--- src/rtl/ram8_arbiter.sv ---
// Round-robin arbiter and sequencer sharing one ram8 between two ports.
// One full read or write per grant; registered ram output adds a READ cycle.
module ram8_arbiter #(
   parameter int DATA_W = 16,
   parameter int ADDR_W = 3
) (
   input  logic              clk,
   input  logic              reset,
   input  logic              req_p0,
   input  logic              we_p0,
   input  logic [ADDR_W-1:0] addr_p0,
   input  logic [DATA_W-1:0] wdata_p0,
   output logic              ack_p0,
   output logic [DATA_W-1:0] rdata_p0,
   input  logic              req_p1,
   input  logic              we_p1,
   input  logic [ADDR_W-1:0] addr_p1,
   input  logic [DATA_W-1:0] wdata_p1,
   output logic              ack_p1,
   output logic [DATA_W-1:0] rdata_p1,
   output logic [DATA_W-1:0] mem_in,
   output logic [ADDR_W-1:0] mem_address,
   output logic              mem_load,
   input  logic [DATA_W-1:0] mem_out,
   output logic              busy
);

   typedef enum logic [1:0] {
      IDLE,
      ACCESS,
      READ,
      RESP
   } state_t;

   state_t            state;
   state_t            state_nx;
   logic              last_grant;
   logic              grant_q;
   logic              we_q;
   logic [ADDR_W-1:0] addr_q;
   logic [DATA_W-1:0] wdata_q;
   logic              grant;
   logic              take;

   always_ff @(posedge clk or posedge reset) begin
      if (reset) begin
         state <= IDLE;
      end else begin
         state <= state_nx;
      end
   end

   // on a tie the port that did not win last time gets the grant
   always_comb begin
      state_nx = state;
      grant    = 1'b0;
      take     = 1'b0;
      unique case (state)
         IDLE: begin
            if (req_p0 && req_p1) begin
               grant = ~last_grant;
               take  = 1'b1;
            end else if (req_p0) begin
               grant = 1'b0;
               take  = 1'b1;
            end else if (req_p1) begin
               grant = 1'b1;
               take  = 1'b1;
            end
            if (take) begin
               state_nx = ACCESS;
            end
         end
         ACCESS: state_nx = we_q ? RESP : READ;
         READ:   state_nx = RESP;
         RESP:   state_nx = IDLE;
         default: state_nx = IDLE;
      endcase
   end

   always_ff @(posedge clk or posedge reset) begin
      if (reset) begin
         last_grant <= 1'b1;
         grant_q    <= 1'b0;
         we_q       <= 1'b0;
         addr_q     <= '0;
         wdata_q    <= '0;
      end else if (take) begin
         last_grant <= grant;
         grant_q    <= grant;
         we_q       <= grant ? we_p1 : we_p0;
         addr_q     <= grant ? addr_p1 : addr_p0;
         wdata_q    <= grant ? wdata_p1 : wdata_p0;
      end
   end

   always_ff @(posedge clk or posedge reset) begin
      if (reset) begin
         rdata_p0 <= '0;
         rdata_p1 <= '0;
      end else if (state == READ) begin
         if (grant_q) begin
            rdata_p1 <= mem_out;
         end else begin
            rdata_p0 <= mem_out;
         end
      end
   end

   // decoded from state so reset removes the write strobe immediately
   assign mem_load    = (state == ACCESS) && we_q;
   assign mem_address = addr_q;
   assign mem_in      = wdata_q;
   assign ack_p0      = (state == RESP) && !grant_q;
   assign ack_p1      = (state == RESP) && grant_q;
   assign busy        = (state != IDLE);

endmodule
--- config.mk ---
export PLATFORM = ihp-sg13g2
export DESIGN_NAME = ram8_arbiter
export DESIGN_NICKNAME = d
export VERILOG_FILES = /design/src/rtl/ram8_arbiter.sv
export SDC_FILE = /design/constraint.sdc
export NUM_CORES = 1
export LEC_CHECK = 0
export ABC_AREA = 1
export BUFFER_PORTS_ARGS = -buffer_cell sg13g2_buf_2
export CORE_ASPECT_RATIO = 1.1
export CORE_MARGIN = 25
export CORE_UTILIZATION = 40
export CTS_CLUSTER_DIAMETER = 150
export DETAILED_ROUTE_END_ITERATION = 12
export MAX_ROUTING_LAYER = Metal4
export PLACE_DENSITY = 0.79
export REMOVE_ABC_BUFFERS = 1
export SLEW_MARGIN = 20
export SYNTH_ARGS = -nofsm -noshare
export SYNTH_HDL_FRONTEND = slang
export SYNTH_SLANG_ARGS = --single-unit
--- constraint.sdc ---
create_clock -name clk -period 1.8 [get_ports clk]
set_input_delay 0.36 -clock clk [delete_from_list [all_inputs] [get_ports clk]]
set_output_delay 0.36 -clock clk [all_outputs]
set_load 0.02 [all_outputs]
Word level (Yosys, flattened, before mapping)
Index checks and enable logic that the tools add are counted.
{"block": "word_totals", "out_inout_bits": 55, "elab_cells": 37, "regBits": 56}
{"block": "op_classes", "n_reduce_logical": 9, "n_bitwise": 2, "eq_ne": 4, "n_mux": 14}
{"op": "2-to-1 mux 16 bit", "count": 1}
{"op": "2-to-1 mux 1 bit", "count": 10}
{"op": "one-hot mux 2 bit (4 select lines)", "count": 1}
{"op": "== test 2 bit (second input constant)", "count": 2}
{"op": "logical AND 1 bit", "count": 4}
{"op": "AND reduction 2 bit", "count": 2}
{"op": "2-to-1 mux 3 bit", "count": 1}
{"op": "== test 2 x 1 -> 1 bit (second input constant)", "count": 1}
{"op": "logical NOT 2 bit", "count": 1}
{"op": "2-to-1 mux 2 bit", "count": 1}
{"op": "inequality test 2 x 1 -> 1 bit (second input constant)", "count": 1}
{"op": "NOT 1 bit", "count": 2}
{"op": "nonzero test 2 bit", "count": 1}
{"op": "logical NOT 1 bit", "count": 1}

Depth between registers and ports, before layout
Gate-level depths: netlist of run 1.
{"block": "logic_depth", "word_depth": 6, "depth_mapped": 7, "depth_no_buf": 6}

Worst setup path before layout of run 1
Ideal clock, no wire load.
{"block": "synth_timing", "path_type": "in2reg", "from": "input req_p0", "to": "register addr_q[2] (netlist: mem_address[2])", "setup_ns": 0.125, "path_slack_ns": 0.887, "n_path_buf": 1, "stages": 6, "t_required_ns": 1.675, "arrival_time_ns": 0.788, "path_cell_list": "nor2_1 nor2_2 inv_4 buf_8 nand2_2 nand3_1"}
{"block": "synth_via", "elab_chain_cells": 4, "word_cells_on_any_way": 9, "cone_classes": "mux (8); reduce/logical (1)"}
{"element": "from (decl)", "line_no": "9", "text": "input logic req_p0,"}
{"element": "2-to-1 mux 1 bit / logical AND 1 bit (equally long branches)", "line_no": "63, 60"}
{"element": "2-to-1 mux 1 bit", "line_no": "60", "text": "if (req_p0 && req_p1) begin"}
{"element": "2-to-1 mux 1 bit", "line_no": "58", "text": "unique case (state)"}
{"element": "2-to-1 mux 3 bit / 2-to-1 mux 1 bit (equally long branches)", "line_no": "92, 58"}
{"element": "to (signal assigned)", "line_no": "92", "text": "addr_q <= grant ? addr_p1 : addr_p0;"}
{"element": "to (decl)", "line_no": "40", "text": "logic [ADDR_W-1:0] addr_q;"}
Several ways; a longest one is shown, not always the timed one. The select of a mux whose other input is x is not followed.
A chain may end at the register's enable or synchronous reset.

Final worst setup path of run 1
{"block": "layout_timing", "from": "register state[1]", "to": "register rdata_p1[1]"}
{"block": "layout_via", "elab_chain_cells": 2}
{"element": "from (decl)", "line_no": "35", "text": "state_t state;"}
{"element": "from (signal assigned)", "line_no": "49", "text": "state <= state_nx;"}
{"element": "== test 2 bit", "line_no": "101", "text": "end else if (state == READ) begin"}
{"element": "AND reduction 2 bit (no source line)"}
{"element": "to (signal assigned)", "line_no": "103", "text": "rdata_p1 <= mem_out;"}
{"element": "to (decl)", "line_no": "20", "text": "output logic [DATA_W-1:0] rdata_p1,"}
No other way between the ends.

==> flow_summary.ini, run 1 <==
[route]
dr.pass1.iters = 4
viasPerCell = 5.73
wl_metal3_um = 6080
wl_metal4_um = 148
drt-initial-drc-count = 79
metal2Wirelength_um = 5410
vias = 2315
ant_nets = 0
wl_per_cell_um = 28.8
routed_wl_um = 11600
drc = 0

[finish]
syn_to_final_growth_pct = 26.5
drive_above_1_share = 0.354
multi_input_area_um2 = 1470
postLayoutCoreUtil = 0.523
regArea_um2 = 2740
n_antenna_cell = 0
nFillCells = 618
fin_nets = 466

[logic_synthesis]
synth_cell_types = 19
yosys.area.top_type_share = 0.598
synth_area_per_cell_um2 = 17.6
synth_largest_area_cell = dfrbpq_1
synth_area_leaders = dfrbpq_1, nand3_1, nand2_1
synthCells = 260
ys_warn_count = 1
syn_area_um2 = 4590
synth_seq_cells = 56
seq_area_frac_synth = 0.598

[power_and_ir_drop]
clock_power_share = 0.087
power.density_nw_per_um2 = 848
combPwrFrac = 0.353
power_frac_seq = 0.560
vdd_drop_max_mv = 5.60
p_switching_w = 0.00155
intPower_w = 0.00337
power.leakage_nw = 366
p_sw_frac = 0.314

[floorplanning]
tap_cells = 0
die_width_um = 152
coreArea_um2 = 11100
initial_utilization = 0.413
die_y_um = 162
rows = 29
num_io_pins = 115
die_area_um2 = 24700

[timing]
maxSlewHeadroom = 0.893
rsz0062_at_grt = no
drv_fanout = 0
post-route-min-period_ns = 1.15
fin_setup_tns_ns = 0
setup_viol = 0
worst_slack_ns = 0.654
fin_crit_sh = 0.637
drv_slew = 0
whs_ns = 0.294
hold_violations = 0
fmax_mhz = 873
tightest_slew_ns = 0.268
fin_worst_skew_ns = 0.00369

[clocking]
numCtsBuffers = 9
postCtsSetupBuffers = 0
htree_levels = 3
cts_hold_buffers = 0
cts_root_buf = buf_4
clkTransAtPathRegs_ns = 0.05
clk_latency_ns = 0.23
cts_sinks = 56
ctsLongestPathBuffers = 2
cts_tree = built
cts_resized = 0

[worst_setup_path]
critPathMaxStageDelay_ns = 0.24
cpMostUsedCell = buf_1
path_max_fanout = 8
critPathRequiredTime_ns = 1.89
slowest_stage = dfrbpq_1
path_buf_inv = 3
crit_chain = inv_8, nor2_1, nand2_2, buf_1, buf_1, o21ai_1
cp_top_family = buffers and inverters
cp-start-kind = flop
endpoint_kind = flop
cp.arrival_ns = 1.24
crit_type = reg -> reg

[grt]
overflow = 0
grt_usage = 0.0889
grt_pass1_vias = 2534
grt_max_degree = 9
grt_pass1_wl_um = 17300
grt_antenna_before_repair = 0

[outcome]
status = finished clean

[placement]
io_buffer_count = 114
place_congestion = 0.729
pre_cts_slack_ns = 0.504
dp_hpwl_um = 9830

[job]
max-cap-violations = 0

[min_path]
hold_path.class = reg -> reg
[per-stage QoR]
| step | total power (W) | area [um2] | cells |
|---|---|---|---|
| detailed placement | 0.00454 | 5670 | 395 |
| global route | 0.00521 | 5800 | 404 |
| finish | 0.00492 | 5800 | 404 |
| global placement | 0.00448 | 5670 | 395 |
| floorplan | 0.00369 | 4350 | 242 |
| CTS | 0.00496 | 5800 | 404 |
[cell usage after synthesis, drive strengths merged]
cell / instances
nor2: 5
nor2b: 1
nand4: 20
nand3: 40
nand2: 60
dfrbpq: 56
a21oi: 1
o21ai: 34
inv: 22
nor3: 2
nand2b: 1
buf: 18
[power by group through the flow]
stage	logic, W	registers [W]	clock network (W)
final	0.00174	0.00275	0.000429
after global routing	0.00192	0.00280	0.000484
after CTS	0.00177	0.00276	0.000438
after detailed placement	0.00176	0.00278	0
after global placement	0.00172	0.00276	0
after floorplan	0.000641	0.00305	0
[worst paths after layout]
check | startpoint | endpoint | slack, ns | depth (start not counted)
max reg2reg | state[1]$_DFFE_PP0P_ | rdata_p1[1]$_DFFE_PP0P_ | 0.65 | 6
min reg2reg | rdata_p1[2]$_DFFE_PP0P_ | rdata_p1[2]$_DFFE_PP0P_ | 0.29 | 2
min | rdata_p1[2]$_DFFE_PP0P_ | rdata_p1[2]$_DFFE_PP0P_ | 0.29 | 2
max in group asynchronous | reset | rdata_p1[8]$_DFFE_PP0P_ | 0.88 | 4
min in group asynchronous | reset | rdata_p1[9]$_DFFE_PP0P_ | 0.44 | 2
max | state[1]$_DFFE_PP0P_ | rdata_p1[1]$_DFFE_PP0P_ | 0.65 | 6
[flip-flops by register name, indices dropped and copies added, names as in the netlist]
signal	count
grant_q	1
last_grant	1
mem_address	3
mem_in	16
rdata_p0	16
rdata_p1	16
state	2
we_q	1
[routing by layer]
layer	global-route usage	up-vias	share of wire
Metal5	-	-	0
Metal4	0	0	0.013
Metal3	0.116	42	0.52
Metal2	0.142	1057	0.46
Metal1	-	1216	-
[tightest hold or removal path, cell delays in order (launching register included)]
cell and delay, ns:
dfrbpq_1 0.19, nand2_1 0.04, o21ai_1 0.04
[area by class of cell]
| type | count | area share |
|---|---|---|
| Clock buffer | 9 | 0.0225 |
| Inverter | 22 | 0.0247 |
| Sequential cell | 56 | 0.473 |
| Multi-Input combinational cell | 164 | 0.253 |
| Timing Repair Buffer | 153 | 0.227 |
[cell families (layout without fill, tap and decap cells)]
kind of cell           after synthesis  after routing  share of synthesized area
AO/OA/AOI/OAI                       35             35                     0.0692
buffers and inverters               40            184                     0.0822
flip-flops                          56             56                      0.598
AND/OR/NAND/NOR                    129            129                      0.251
[cell usage in the layout, fill, tap and decap left out]
cell      synthesis  routed
inv_8             1       1
buf_2             5     114
nor2_2            1       1
dfrbpq_1         56      56
nand2_1          44      44
nand2_2          16      16
buf_1             5      39
nor2_1            4       4
inv_1            19      19
nor2b_1           1       1
nand4_1          20      20
inv_4             2       2
a21oi_1           1       1
nand3_1          40      40
o21ai_1          34      34
buf_4             4       9
nor3_1            2       2
nand2b_1          1       1
Power figures use the tool's default switching activity.
==> run 2: changes to the inputs <==
==> constraint.sdc (replaced) <==
create_clock -name clk -period 1.1 [get_ports clk]
set_input_delay 0.22 -clock clk [delete_from_list [all_inputs] [get_ports clk]]
set_output_delay 0.22 -clock clk [all_outputs]
set_load 0.02 [all_outputs]
==> run 2 against run 1 <==
Against the previous run: worst hold slack lost 0.13 ns; first-iteration DRC count grew 23%; non-clock buffer count grew 2; register-to-register slack lost 0.49 ns; setup slack lost 0.53 ns; via count shrank 1.9%; die area is the same; core utilization grew 0.56 points; flip-flop and latch count is the same.
==> flow_summary.ini, run 2 (synthesis results as in run 1) <==
[finish]
nFillCells = 646
fin_nets = 468
layout_common_cells = buf_2, dfrbpq_1, nand2_1, nand3_1, o21ai_1
n_antenna_cell = 0
final_common_cell = buf_2
syn_to_final_growth_pct = 27.8
final_cells = 406
drive_above_1_share = 0.382

[route]
viasPerCell = 5.59
wl_per_cell_um = 28.3
dr.pass1.iters = 5
routed_wl_um = 11500
vias = 2271
routed.top_layer = Metal4
metal2Wirelength_um = 5450
wl_metal3_um = 5860
drt-initial-drc-count = 97
drc = 0
wl_metal4_um = 186
ant_nets = 0

[power_and_ir_drop]
vdd_drop_max_mv = 11.9
power.leakage_nw = 358
power.density_nw_per_um2 = 1380

[min_path]
min_delay_worst_endpoint = mem_in[10]$_DFFE_PP0P_
holdPathStages = 3
worstHoldStart = wdata_p0[10]
hold_path.class = in -> reg

[timing]
hold_violations = 0
drv_fanout = 0
setup_viol = 0
maxSlewHeadroom = 0.911
drv_slew = 0
worst_slack_ns = 0.122
tightest_slew_ns = 0.223
fin_worst_skew_ns = 0.00239
fin_crit_sh = 0.889
rsz0062_at_grt = no
post-route-min-period_ns = 0.978
whs_ns = 0.168
fmax_mhz = 1020

[placement]
pre_cts_slack_ns = 0.120
dp_hpwl_um = 9730
place_congestion = 0.700
io_buffer_count = 114
post-place-cells = 397

[worst_setup_path]
crit_type = reg -> out
ff2ff_setup_slack_ns = 0.16
critPathRequiredTime_ns = 0.88
cp.arrival_ns = 0.76
reg2regPathDepth = 5
r2r-end = rdata_p0[4]$_DFFE_PP0P_
cp-start-kind = flop
rr_startpoint = state[1]$_DFFE_PP0P_
path_max_fanout = 5
endpoint_kind = primary output

[grt]
grt_pass1_vias = 2516
grt_max_degree = 9
grt_antenna_before_repair = 0
overflow = 0
grt_usage = 0.0894
grt_pass1_wl_um = 17600

[floorplanning]
num_io_pins = 115
die_area_um2 = 24700
tap_cells = 0
initial_utilization = 0.413
die_y_um = 162
coreArea_um2 = 11100
rows = 29
die_width_um = 152

[clocking]
cts_sinks = 56
cts_root_buf = buf_4
clkTransAtPathRegs_ns = 0.05
cts_tree = built
htree_levels = 3
cts_hold_buffers = 0
clk_latency_ns = 0.23
ctsLongestPathBuffers = 2
numCtsBuffers = 9

[job]
max-cap-violations = 0

[outcome]
status = finished clean
[run 2: cell types whose count changed in the layout (fill, tap and decap cells not counted), sizes merged]
cell,change
buf,+2
[run 2: worst max-delay path, cell delays in order, from the launching register on]
cell	delay, ns
dfrbpq_2	0.22
inv_8	0.03
nand2_1	0.06
nor2b_1	0.09
buf_2	0.12
[run 2: metrics by stage]
stage                     area, um2  TNS (ns)  utilization  total power, W
after floorplan                4350    -18.95            -         0.00603
after global placement         5730         0        0.516         0.00738
after detailed placement       5730         0        0.516         0.00745
after CTS                      5860         0        0.528         0.00816
after global routing           5860         0        0.528         0.00857
final                          5860         0        0.528         0.00808
[run 2: what timing repair did]
action / CTS / global route
gates resized for setup: 0 / 2
setup buffers: 0 / 0
setup endpoints to repair: 0 / 1
[run 2: how the worst max path moves through the flow]
stage | from | to | depth (start not counted)
final | state[1]$_DFFE_PP0P_ | mem_load | 4
after global routing | state[1]$_DFFE_PP0P_ | mem_load | 4
after CTS | state[1]$_DFFE_PP0P_ | mem_load | 4
after detailed placement | req_p0 | mem_in[2]$_DFFE_PP0P_ | 6
after global placement | state[1]$_DFFE_PP0P_ | rdata_p0[0]$_DFFE_PP0P_ | 5
after floorplan | reset | grant_q$_DFFE_PP0P_ | 1
[run 2: cell type report]
class | instances | area, um2 | share of cell area
multi-input cells | 164 | 1470 | 0.250
repair buffers | 155 | 1380 | 0.235
clock buffers | 9 | 131 | 0.0223
inverters | 22 | 143 | 0.0244
flip-flops and latches | 56 | 2750 | 0.468
[run 2: per-layer routing]
layer   track usage  vias up
Metal3        0.116       38
Metal2        0.144     1020
Metal5            -        -
Metal4            0        0
Metal1            -     1213
[run 2: report_power, final]
| group | switching (W) | internal (W) |
|---|---|---|
| sequential | 0.000364 | 0.00415 |
| clock | 0.000405 | 0.000302 |
| combinational | 0.00176 | 0.00111 |
| total | 0.00253 | 0.00556 |
